File: src/rtl/led_pkg.sv
// ============================================================================
//  Module      : led_pkg
//  Description : Shared state encoding and colour-mode codes for the LED
//                frame sequencer.
//  Revision    : 1.0 - initial release
// ============================================================================
`default_nettype none

package led_pkg;

    typedef enum logic [2:0] {
        IDLE      = 3'd0,
        LOAD      = 3'd1,
        START     = 3'd2,
        WAIT_DONE = 3'd3,
        LATCH     = 3'd4
    } state_t;

    localparam logic [1:0] MODE_SOLID    = 2'd0;
    localparam logic [1:0] MODE_GRADIENT = 2'd1;
    localparam logic [1:0] MODE_WHEEL    = 2'd2;
    localparam logic [1:0] MODE_OFF      = 2'd3;

endpackage

`default_nettype wire

File: src/rtl/color_wheel.sv
// ============================================================================
//  Module      : color_wheel
//  Description : Combinational 8-bit hue to {R,G,B} colour-wheel mapping.
//  Revision    : 1.0 - initial release
// ============================================================================
`default_nettype none

module color_wheel (
    input  logic [7:0]  hue,
    output logic [23:0] rgb
);

    logic [7:0] w_k;
    logic [7:0] w_up;
    logic [7:0] w_down;

    // Three 85-step segments; within each, one channel ramps up and one down.
    always_comb begin
        w_k = hue;
        if (hue >= 8'd170) begin
            w_k = hue - 8'd170;
        end else if (hue >= 8'd85) begin
            w_k = hue - 8'd85;
        end
        w_up   = w_k + w_k + w_k;
        w_down = 8'd255 - w_up;

        if (hue < 8'd85) begin
            rgb = {w_down, w_up, 8'h00};
        end else if (hue < 8'd170) begin
            rgb = {8'h00, w_down, w_up};
        end else begin
            rgb = {w_up, 8'h00, w_down};
        end
    end

endmodule

`default_nettype wire

File: src/rtl/led_frame_sequencer.sv
// ============================================================================
//  Module      : led_frame_sequencer
//  Description : Turns audio level samples into LED strip frames: picks a
//                colour and lit-LED count, starts the driver, then latches.
//  Revision    : 1.0 - initial release
// ============================================================================
`default_nettype none

module led_frame_sequencer
    import led_pkg::*;
#(
    parameter int NUM_LEDS       = 60,
    parameter int LATCH_CYCLES   = 2500,
    parameter int TIMEOUT_CYCLES = 2_000_000
) (
    input  logic        clk,
    input  logic        reset,
    input  logic        level_valid,
    input  logic [7:0]  level,
    output logic        level_ready,
    input  logic [1:0]  mode,
    input  logic        frame_done,
    output logic [23:0] color,
    output logic [6:0]  start_index,
    output logic        start,
    output logic        busy,
    output logic        timeout_err
);

    localparam int c_to_w  = (TIMEOUT_CYCLES > 1) ? $clog2(TIMEOUT_CYCLES) : 1;
    localparam int c_lat_w = (LATCH_CYCLES > 1)   ? $clog2(LATCH_CYCLES)   : 1;
    localparam logic [c_to_w-1:0]  c_to_last  = c_to_w'(TIMEOUT_CYCLES - 1);
    localparam logic [c_lat_w-1:0] c_lat_last = c_lat_w'(LATCH_CYCLES - 1);
    localparam logic [14:0]        c_num_leds = 15'(NUM_LEDS);

    state_t              r_state;
    logic [7:0]          r_level;
    logic [1:0]          r_mode;
    logic [7:0]          r_hue;
    logic [c_to_w-1:0]   r_to_cnt;
    logic [c_lat_w-1:0]  r_lat_cnt;
    logic [23:0]         r_color;
    logic [6:0]          r_start_index;
    logic                r_start;
    logic                r_timeout_err;

    logic [23:0]         w_wheel_rgb;
    logic [23:0]         w_color;
    logic [14:0]         w_product;

    color_wheel u_color_wheel (
        .hue (r_hue),
        .rgb (w_wheel_rgb)
    );

    assign w_product = {7'd0, r_level} * c_num_leds;

    always_comb begin
        w_color = 24'h000000;
        case (r_mode)
            MODE_SOLID:    w_color = 24'h00FF00;
            MODE_GRADIENT: w_color = {r_level, 8'd255 - r_level, 8'h00};
            MODE_WHEEL:    w_color = w_wheel_rgb;
            default:       w_color = 24'h000000;
        endcase
    end

    always_ff @(posedge clk) begin
        if (reset) begin
            r_state       <= IDLE;
            r_level       <= 8'd0;
            r_mode        <= MODE_SOLID;
            r_hue         <= 8'd0;
            r_to_cnt      <= '0;
            r_lat_cnt     <= '0;
            r_color       <= 24'd0;
            r_start_index <= 7'd0;
            r_start       <= 1'b0;
            r_timeout_err <= 1'b0;
        end else begin
            r_start       <= 1'b0;
            r_timeout_err <= 1'b0;
            case (r_state)
                IDLE: begin
                    if (level_valid) begin
                        r_level <= level;
                        r_mode  <= mode;
                        r_state <= LOAD;
                    end
                end
                LOAD: begin
                    r_color       <= w_color;
                    r_start_index <= 7'(w_product >> 8);
                    r_state       <= START;
                end
                START: begin
                    r_start  <= 1'b1;
                    r_to_cnt <= '0;
                    r_state  <= WAIT_DONE;
                end
                WAIT_DONE: begin
                    // A completed frame wins over a simultaneous timeout expiry.
                    if (frame_done) begin
                        r_hue     <= r_hue + 8'd1;
                        r_lat_cnt <= '0;
                        r_state   <= LATCH;
                    end else if (r_to_cnt == c_to_last) begin
                        r_timeout_err <= 1'b1;
                        r_lat_cnt     <= '0;
                        r_state       <= LATCH;
                    end else begin
                        r_to_cnt <= r_to_cnt + 1'b1;
                    end
                end
                LATCH: begin
                    if (r_lat_cnt == c_lat_last) begin
                        r_state <= IDLE;
                    end else begin
                        r_lat_cnt <= r_lat_cnt + 1'b1;
                    end
                end
                default: r_state <= IDLE;
            endcase
        end
    end

    assign level_ready = (r_state == IDLE) && !reset;
    assign busy        = (r_state != IDLE);
    assign color       = r_color;
    assign start_index = r_start_index;
    assign start       = r_start;
    assign timeout_err = r_timeout_err;

endmodule

`default_nettype wire
File: config.mk
export PLATFORM = ihp-sg13g2
export DESIGN_NAME = led_frame_sequencer
export DESIGN_NICKNAME = d
export VERILOG_FILES = /design/src/rtl/led_pkg.sv /design/src/rtl/color_wheel.sv /design/src/rtl/led_frame_sequencer.sv
export SDC_FILE = /design/constraint.sdc
export NUM_CORES = 1
export LEC_CHECK = 0
export ABC_CLOCK_PERIOD_IN_PS = 1800
export BUFFER_PORTS_ARGS = -buffer_cell sg13g2_buf_2
export CORE_AREA = 18 18 177 180
export DETAILED_ROUTE_END_ITERATION = 16
export DIE_AREA = 0 0 195 198
export GPL_TIMING_DRIVEN = 0
export HOLD_SLACK_MARGIN = 0.03
export PLACE_DENSITY = 0.65
export SYNTH_ARGS = -nofsm -noshare
export SYNTH_HDL_FRONTEND = slang
export SYNTH_HIERARCHICAL = 1
export SYNTH_SLANG_ARGS = --single-unit
File: constraint.sdc
create_clock -name clk -period 1.8 [get_ports clk]
set_clock_uncertainty 0.05 [all_clocks]
set_input_delay 0.09 -clock clk [delete_from_list [all_inputs] [get_ports clk]]
set_output_delay 0.09 -clock clk [all_outputs]
set_load 0.005 [all_outputs]
==> reports/metrics.cfg, run 1 <==
[synthesis]
synth-xor-area-share_pct=6.53
synth.most_common_cell=nor2_1
syn_inst=778
ys_types=40
synth_compound_area_share_pct=16.1
synth_common_cells=103 x nor2_1, 86 x dfrbpq_1, 79 x nand2_1
syn_avg_cell_area_um2=14.3
synth_area_leaders=dfrbpq_1 38%, nor2_1 6.7%, a21oi_1 5.5%
ys_ff_latch=86
synth.area.mux_share_pct=2.45
synth_top_area_share_pct=37.9
syn-cell-area_um2=11100
synth_ff_type=dfrbpq_1
synth_area_leader_cell=dfrbpq_1
seq_area_frac_synth_pct=37.9
yosys.area_share.simple_pct=28.3
synth_comb_area_leader=simple AND/OR/NAND/NOR gates
yosys_warnings=4

[power]
p_leak_nw=743
finalPower_mw=5.62
peakVddDrop_mv=4.52
powerDensity_nw_per_um2=387

[finish]
drive_gt1_share_pct=18.2
nNetsFinal=1074
fin_cells=1072
fin_util_pct=57.8
antenna_cells=0
final_area_um2=14500
syn2layout_area_growth_pct=30.7

[global_route]
antenna_found_initial=0
grt_use_total_pct=8.39
grt_pass1_vias=6152
grt_pass1_wl_um=38100
overflow=0
grt_max_degree=17

[cts]
clk_latency_ns=0.30
path_clk_slew_ns=0.03
clock_sinks=86
tritoncts=built
root_buffer=buf_8
numCtsBuffers=17
cts_buffer_depth=2
htreeDepth=4

[setup_path]
cpMostUsedCell=buf_1
rr_worst_depth=15
end_kind=flop
cp-start-kind=flop
slowest_stage=a221oi_1
slowest_delay_ns=0.21
crit_required_ns=1.93
worst-path-buf-inv=5
path_depth=15
path_max_fanout=3
worstPathCellList=buf_1 > buf_1 > or2_1 > a221oi_1 > buf_2 > a21oi_2 > o21ai_1 > o21ai_1 > buf_1 > a22oi_1 > xnor2_1 > buf_2 > mux2_1 > a221oi_1 > nor3_1
crit_type=flop to flop
worstPathArrival_ns=2.30
cpLargestDelayFamily=compound AO/OA/AOI/OAI gates

[placement]
hpwl_um=17800
numPortBuffers=45
place_inst=954
gp_congestion=0.487
place_area_um2=12500

[routing]
wl_per_cell_um=23.0
vias=6285
drtIter0Drc=498
postRouteAntennaNets=0
drc=0
viasPerCell=5.86
drt-total-wl_um=24600
first_pass_iters=5

[sta]
slew_headroom_pct=82.1
setup_ws_ns=-0.368
max_freq_mhz=461
worstMarginPinSlew_ns=0.448
hold_viol=0
setup_violations=17
rsz0062_at_grt=yes
final.period_utilization_pct=120
drv_fanout=1
slew_violations=0
fin_crit_ns=2.17
whs_ns=0.118

[run]
cap_violations=0

[floorplanning]
taps=0
die_y_um=198
core_area_um2=25100
core.rowCount=42
die-area_um2=38600
start_util_pct=44.2
die_x_um=195
ios=49

[run_status]
status=complete, but fails checks
violations=max-fanout violations, negative setup slack

[hold_path]
hold_path.class=input port to flop
min_path_cells=4

==> where the power goes <==
| group | internal (mW) | switching, mW | total (mW) |
|---|---|---|---|
| Clock | 1.37 | 0.634 | 2.01 |
| Sequential | 2.75 | 0.0486 | 2.79 |
| Combinational | 0.338 | 0.484 | 0.822 |
| Total | 4.46 | 1.17 | 5.62 |
==> per-stage QoR <==
stage | setup WS [ns] | TNS, ns
2_1_floorplan | -0.0804 | -0.187
3_3_place_gp | -0.455 | -3.81
3_5_place_dp | -0.701 | -9.30
4_1_cts | -0.243 | -1.93
5_1_grt | -0.464 | -5.92
6_report | -0.368 | -4.09
==> worst paths after layout <==
check                              start             end  slack, ns
worst min-delay path               reset  start_index[4]       0.12
worst min register to register  color[6]        color[6]       0.24
worst max register to register  r_hue[2]       color[20]      -0.37
worst max-delay path            r_hue[2]       color[20]      -0.37
==> worst register-to-register path, stage by stage, from the launching register on <==
cell and delay, ns:
dfrbpq_2 0.19, buf_1 0.07, buf_1 0.07, or2_1 0.14, a221oi_1 0.21, buf_2 0.15
a21oi_2 0.04, o21ai_1 0.12, o21ai_1 0.10, buf_1 0.10, a22oi_1 0.11, xnor2_1 0.16
buf_2 0.13, mux2_1 0.18, a221oi_1 0.17, nor3_1 0.07
==> placed cells by master, fill, tap and decap left out, types with 4 or more instances in the layout <==
cell,synthesis,final
xor2_1,20,20
xnor2_1,30,30
buf_16,1,19
nor4_1,7,6
buf_1,36,121
nor4_2,5,6
and2_1,19,18
nand3b_1,8,8
nor2b_1,14,14
inv_1,29,38
buf_4,10,16
nand2b_1,13,13
dfrbpq_1,86,76
a21oi_1,67,61
buf_8,10,21
nand2_2,3,6
a22oi_1,16,16
nand2_1,79,76
and3_1,8,8
nor3_1,31,23
nor2_1,103,96
a21oi_2,4,10
buf_2,11,78
or2_1,10,10
a21o_1,8,8
a221oi_1,30,30
or3_1,8,8
dlygate4sd3_1,0,12
and4_1,4,4
nand3_1,26,26
nor2_2,5,12
o21ai_1,42,42
nor3_2,0,8
dfrbpq_2,0,10
mux2_1,15,15
nand4_1,11,11
tiehi,1,86
==> what timing repair did <==
| item | in CTS | in global routing |
|---|---|---|
| endpoints found under the hold margin | 12 | 0 |
| pin swaps | 50 | 46 |
| setup buffers | 51 | 28 |
| gates resized for setup | 56 | 39 |
| setup endpoints to repair | 25 | 31 |
| hold buffers | 12 | 0 |
==> registers in the layout, summed over array words and instances, names as in the netlist, 2 cells and up <==
signal,flops
r_state,3
r_level,8
color,24
start_index,6
r_lat_cnt,12
r_to_cnt,21
r_mode,2
r_hue,8
==> logic make-up (layout without fill, tap and decap cells) <==
kind of cell	Yosys count	after routing
AND/OR/NAND/NOR	357	357
AO/OA/AOI/OAI	169	169
buffers and inverters	99	308
flip-flops	86	86
XOR/XNOR	50	50
multiplexers	15	15
other	2	87
==> area by class of cell <==
cell class	instances	area (um2)
clock buffer	21	778
multi-input combinational	591	6070
clock inverter	10	54.4
tie	87	631
fill	1449	10600
sequential	86	4230
buffer	67	802
timing repair buffer	179	1790
inverter	31	178
==> per-layer routing <==
metal | track usage, % | routed length (um) | vias up
Metal1 | - | - | 3230
Metal2 | 21.2 | 12800 | 2856
Metal3 | 13.0 | 10500 | 199
Metal4 | 0.440 | 1340 | 0
Metal5 | 0 | 0 | -
No activity file was read; power rests on OpenSTA's default activity.
==> run 2, diff against run 1 <==
--- a/config.mk
+++ b/config.mk
@@ -12,6 +12,7 @@
 export DIE_AREA = 0 0 195 198
 export GPL_TIMING_DRIVEN = 0
 export HOLD_SLACK_MARGIN = 0.03
+export MAX_ROUTING_LAYER = Metal4
 export PLACE_DENSITY = 0.65
 export SYNTH_ARGS = -nofsm -noshare
 export SYNTH_HDL_FRONTEND = slang
==> run 2 against run 1 <==
Net effect:
- the run still ends with max-fanout violations, negative setup slack unresolved
- clock-buffer cell count stayed put
- sequential power hardly changed
- cell count hardly changed
- wire length is 0.38% higher
- highest routed layer unchanged
==> reports/metrics.cfg, run 2 (synthesized netlist as in run 1, its figures left out) <==
[sta]
slew_headroom_pct=82.3  ; +0.13 points
setup_ws_ns=-0.359  ; +0.00931 ns
rsz0062_at_grt=yes
setup_violations=17  ; unchanged
final.period_utilization_pct=120  ; -0.52 points
tns_ns=-3.87  ; +0.226 ns
drv_fanout=1  ; unchanged
fin_crit_ns=2.16  ; -0.00931 ns
max_freq_mhz=463  ; +0.43%
worstMarginPinSlew_ns=0.445  ; -0.00333 ns
slew_violations=0  ; unchanged
hold_viol=0  ; unchanged

[floorplanning]
die_x_um=195  ; unchanged
die_y_um=198  ; unchanged
start_util_pct=44.2  ; unchanged
core_area_um2=25100  ; unchanged
die-area_um2=38600  ; unchanged
taps=0  ; unchanged
core.rowCount=42  ; unchanged
ios=49  ; unchanged

[finish]
layout_common_cells=119 x buf_1, 97 x nor2_1, 86 x tiehi
final_common_cell=buf_1
multiInputGateArea_um2=6060  ; about the same
fin_cells=1071  ; -0.093%
antenna_cells=0  ; unchanged
syn2layout_area_growth_pct=30.7  ; about the same
final_area_um2=14500  ; about the same
drive_gt1_share_pct=18.2  ; about the same
seqCellArea_um2=4230  ; unchanged
largest_reg_flops=24  ; unchanged
fill_cells=1451  ; +0.14%
nNetsFinal=1073  ; -0.093%

[setup_path]
worstPathArrival_ns=2.28  ; -0.02 ns
crit_type=flop to flop
end_kind=flop
path_max_fanout=3  ; unchanged
crit_required_ns=1.92  ; about the same
cp-start-kind=flop

[routing]
wl_per_cell_um=23.1  ; +0.48%
viasPerCell=5.86  ; about the same
drt-total-wl_um=24700  ; +0.38%
wl_metal3_um=10600  ; +0.59%
wl_metal4_um=1400  ; +4.1%
drtIter0Drc=462  ; -7.2%
vias=6281  ; -0.064%
metal2Wirelength_um=12700  ; -0.18%
first_pass_iters=5  ; unchanged
postRouteAntennaNets=0  ; unchanged
drc=0  ; unchanged

[global_route]
overflow=0  ; unchanged
grt_max_degree=17  ; unchanged
antenna_found_initial=0  ; unchanged
grt_pass1_vias=6185  ; +0.54%
grt_use_total_pct=11.7  ; +3.3 points
grt_pass1_wl_um=38200  ; +0.32%

[cts]
numCtsBuffers=17  ; unchanged
tritoncts=built
cts_buffer_depth=2  ; unchanged
root_buffer=buf_8
clock_sinks=86  ; unchanged
htreeDepth=4  ; unchanged
path_clk_slew_ns=0.03  ; about the same
clk_latency_ns=0.30  ; about the same

[power]
powerDensity_nw_per_um2=387  ; about the same
peakVddDrop_mv=4.49  ; -0.58%
p_leak_nw=743  ; about the same

[hold_path]
hold_path.class=input port to flop

[placement]
numPortBuffers=45  ; unchanged
place_inst=954  ; unchanged
hpwl_um=17800  ; unchanged
gp_congestion=0.601  ; +23%
place_area_um2=12500  ; unchanged

[run_status]
violations=max-fanout violations, negative setup slack
status=complete, but fails checks

[run]
cap_violations=0  ; unchanged

## run 2: cell count changes in the layout (fill, tap and decap cells not counted)
cell	previous run	this run
buf_1	121	119
buf_2	78	79
inv_2	2	1
inv_4	1	2
nor2_1	96	97
nor2_2	12	11
## run 2: final cells by class
cell class | count | area share, %
tie | 87 | 4.35
inverter | 31 | 1.25
sequential | 86 | 29.1
multi-input combinational | 591 | 41.7
clock buffer | 21 | 5.36
timing repair buffer | 178 | 12.3
clock inverter | 10 | 0.375
buffer | 67 | 5.52
## run 2: worst paths after layout
path              slack [ns]  depth (start not counted)             end      startpoint
hold / removal          0.11                          4  start_index[4]           reset
hold reg to reg         0.25                          2  start_index[5]  start_index[5]
setup reg to reg       -0.36                         16       color[12]        r_hue[2]
setup / recovery       -0.36                         16       color[12]        r_hue[2]
## run 2: per-layer routing
metal	vias to the layer above	track usage, %	part of all wire, %
Metal2	2857	21.1	52
Metal4	0	0.522	5.7
Metal5	-	-	0
Metal3	199	13.0	43
Metal1	3225	-	-
## run 2: timing repair
item | in CTS | in global routing
hold buffers | 12 | 0
setup endpoints to repair | 25 | 31
pin swaps | 50 | 44
gates resized for setup | 56 | 39
hold endpoints to repair | 12 | 0
setup buffers | 51 | 27
## run 2: where the power goes
part | internal, mW | switching (mW)
Clock | 1.37 | 0.634
Combinational | 0.338 | 0.485
Sequential | 2.75 | 0.0495
## run 2: per-stage QoR
step	util (%)	setup WS (ns)	power, mW	hold WS [ns]
2_1_floorplan	-	-0.0804	3.29	0.146
3_3_place_gp	48.4	-0.455	3.54	0.214
3_5_place_dp	49.7	-0.701	3.58	0.217
4_1_cts	56.2	-0.243	5.65	0.0914
5_1_grt	57.8	-0.465	5.84	0.123
6_report	57.8	-0.359	5.63	0.115
## run 2: critical path, cell delays in order, from the launching register on
cell and delay (ns):
dfrbpq_2 0.19, buf_1 0.08, buf_1 0.07, or2_1 0.14
a221oi_1 0.20, buf_2 0.14, a21oi_2 0.04, o21ai_1 0.12
o21ai_1 0.10, buf_1 0.10, a22oi_1 0.11, xnor2_1 0.14
mux2_1 0.17, nand2b_1 0.08, a221oi_1 0.17, a21oi_1 0.07
nor2_1 0.07
==> run 3, diff against run 2 <==
--- a/config.mk
+++ b/config.mk
@@ -7,13 +7,14 @@
 export LEC_CHECK = 0
 export ABC_CLOCK_PERIOD_IN_PS = 1800
 export BUFFER_PORTS_ARGS = -buffer_cell sg13g2_buf_2
-export CORE_AREA = 18 18 177 180
+export CORE_AREA = 18 18 186 189
+export CTS_BUF_LIST = sg13g2_buf_2 sg13g2_buf_4 sg13g2_buf_8
 export DETAILED_ROUTE_END_ITERATION = 16
-export DIE_AREA = 0 0 195 198
+export DIE_AREA = 0 0 204 207
 export GPL_TIMING_DRIVEN = 0
 export HOLD_SLACK_MARGIN = 0.03
 export MAX_ROUTING_LAYER = Metal4
-export PLACE_DENSITY = 0.65
+export PLACE_DENSITY = 0.59
 export SYNTH_ARGS = -nofsm -noshare
 export SYNTH_HDL_FRONTEND = slang
 export SYNTH_HIERARCHICAL = 1
==> run 3 against run 2 <==
Net effect:
- the flow still finishes with violations (max-fanout violations, negative setup slack)
- non-clock buffer count decreased by 13
- total power shrank 13%
- critical path type unchanged
- critical path depth shrank 2
- largest cell class unchanged
==> reports/metrics.cfg, run 3 (synthesized netlist as in run 1, its figures left out) <==
[finish]
syn2layout_area_growth_pct=26.4
antenna_cells=0  ; unchanged
fill_cells=1748  ; +20%
largest_reg_flops=24  ; unchanged
seqCellArea_um2=4230  ; about the same
layout_common_cells=108 x buf_1, 96 x nor2_1, 86 x buf_2, 86 x tiehi, 77 x dfrbpq_1
multiInputGateArea_um2=6070  ; +0.12%
drive_gt1_share_pct=19.0  ; +0.77 points
nNetsFinal=1060  ; -1.2%
final_common_cell=buf_1

[routing]
drc=0  ; unchanged
vias=6135  ; -2.3%
wl_per_cell_um=23.3  ; +1.1%
wl_metal3_um=10800  ; +2.5%
postRouteAntennaNets=0  ; unchanged
wl_metal4_um=1230  ; -12%
drt-total-wl_um=24700  ; about the same
viasPerCell=5.79  ; -1.2%
drtIter0Drc=520  ; +13%
first_pass_iters=5  ; unchanged
metal2Wirelength_um=12600  ; -0.86%

[power]
power_frac_comb_pct=16.5  ; +1.9 points
power_frac_clock_pct=26.4  ; -9.3 points
peakVddDrop_mv=8.30  ; +85%
p_switching_mw=1.06  ; -9.3%
powerDensity_nw_per_um2=348  ; -10%
switching_share_pct=21.7  ; +0.89 points
p_leak_nw=967  ; +30%
p_int_mw=3.83  ; -14%
pwr-share-seq_pct=57.1  ; +7.4 points

[cts]
cts_buffer_depth=2  ; unchanged
clock_sinks=86  ; unchanged
root_buffer=buf_8
tritoncts=built
numCtsBuffers=17  ; unchanged
clk_latency_ns=0.24  ; -0.06 ns
path_clk_slew_ns=0.03  ; about the same
htreeDepth=4  ; unchanged

[placement]
numPortBuffers=45  ; unchanged
gp_congestion=0.580  ; -3.4%
hpwl_um=18100  ; +1.6%
preCtsSetupSlack_ns=-0.792  ; -0.0913 ns

[sta]
setup_ws_ns=-0.303  ; +0.0561 ns
final.period_utilization_pct=117  ; -3.1 points
worstMarginPinSlew_ns=0.401  ; -0.0435 ns
fin_crit_ns=2.10  ; -0.0561 ns
max_freq_mhz=476  ; +2.7%
setup_violations=14  ; -3
rsz0062_at_grt=yes
slew_headroom_pct=84.0  ; +1.7 points
drv_fanout=1  ; unchanged
tns_ns=-3.08  ; +0.791 ns
hold_viol=0  ; unchanged
slew_violations=0  ; unchanged

[global_route]
antenna_found_initial=0  ; unchanged
overflow=0  ; unchanged
grt_pass1_wl_um=38400  ; +0.60%
grt_max_degree=17  ; unchanged
grt_pass1_vias=6136  ; -0.79%
grt_use_total_pct=10.9  ; -0.77 points

[setup_path]
worstPathArrival_ns=2.16  ; -0.12 ns
crit_required_ns=1.85  ; -0.07 ns
crit_type=flop to flop
cp-start-kind=flop
end_kind=flop
path_max_fanout=8  ; +5

[run_status]
violations=max-fanout violations, negative setup slack
status=complete, but fails checks

[floorplanning]
die-area_um2=42200  ; +9.4%
die_y_um=207  ; +4.5%
core.rowCount=45  ; +7.1%
ios=49  ; unchanged
core_area_um2=28500  ; +13%
die_x_um=204  ; +4.6%
start_util_pct=39.0  ; -5.2 points
taps=0  ; unchanged

[run]
cap_violations=0  ; unchanged

[hold_path]
hold_path.class=input port to flop

==> run 3: cell count changes in the layout (fill, tap and decap cells not counted), moves of 3 or more <==
cell / change
buf_16: -14
buf_1: -11
buf_8: +10
buf_2: +7
a21oi_1: -4
a21oi_2: +4
nor3_1: +3
nor3_2: -3
==> run 3: layout make-up <==
class                   instances  area share [%]
plain buffers                  66            5.58
inverters                      31            1.27
tie cells                      87            4.49
clock buffers                  22            3.18
flip-flops and latches         86            30.1
multi-input cells             591            43.2
repair buffers                166            11.8
clock inverters                10           0.387
==> run 3: path summary, 6_finish.rpt <==
check	from	to	slack, ns	cells past startpoint
max	r_hue[3]	color[12]	-0.30	14
min	frame_done	timeout_err	0.06	2
max reg2reg	r_hue[3]	color[12]	-0.30	14
min reg2reg	color[2]	color[2]	0.24	2
==> run 3: worst max-delay path, stage by stage, from the launching register on <==
cell,delay [ns]
dfrbpq_2,0.22
buf_16,0.09
and2_1,0.11
a221oi_1,0.10
buf_1,0.09
and3_1,0.08
or3_1,0.18
or3_2,0.23
a22oi_1,0.11
xnor2_1,0.18
mux2_1,0.15
nand2b_1,0.06
a221oi_1,0.19
a21oi_1,0.07
nor2_1,0.07
==> run 3: what timing repair did <==
item                                    4_1_cts  5_1_grt
hold buffers                                 10        0
setup buffers                                42       24
resized for setup                            42       53
endpoints found under the hold margin        10        0
pin swaps                                    30       40
endpoints found under the setup margin       25       32
==> run 3: metal layers <==
layer | part of all wire [%] | global-route usage (%)
Metal2 | 51 | 19.9
Metal3 | 44 | 12.0
Metal4 | 5.0 | 0.431
Metal5 | 0 | -
==> run 3: through the flow <==
step | instances | power (mW) | hold WS, ns | instance area (um2) | utilization, %
6_report | 1059 | 4.89 | 0.0624 | 14100 | 49.3
5_1_grt | 1059 | 5.10 | 0.0562 | 14100 | 49.3
4_1_cts | 1037 | 4.90 | 0.0461 | 13700 | 48.0
3_5_place_dp | 954 | 3.58 | 0.218 | 12500 | 43.9
3_3_place_gp | 908 | 3.54 | 0.215 | 12200 | 42.7
2_1_floorplan | 863 | 3.29 | 0.146 | 11800 | -
==> run 3: power by group through the flow <==
stage | clock [mW] | sequential, mW | combinational, mW
floorplan | 0 | 2.80 | 0.488
global placement | 0 | 2.82 | 0.724
detailed placement | 0 | 2.82 | 0.762
CTS | 1.33 | 2.79 | 0.779
global route | 1.40 | 2.80 | 0.905
finish | 1.29 | 2.79 | 0.806
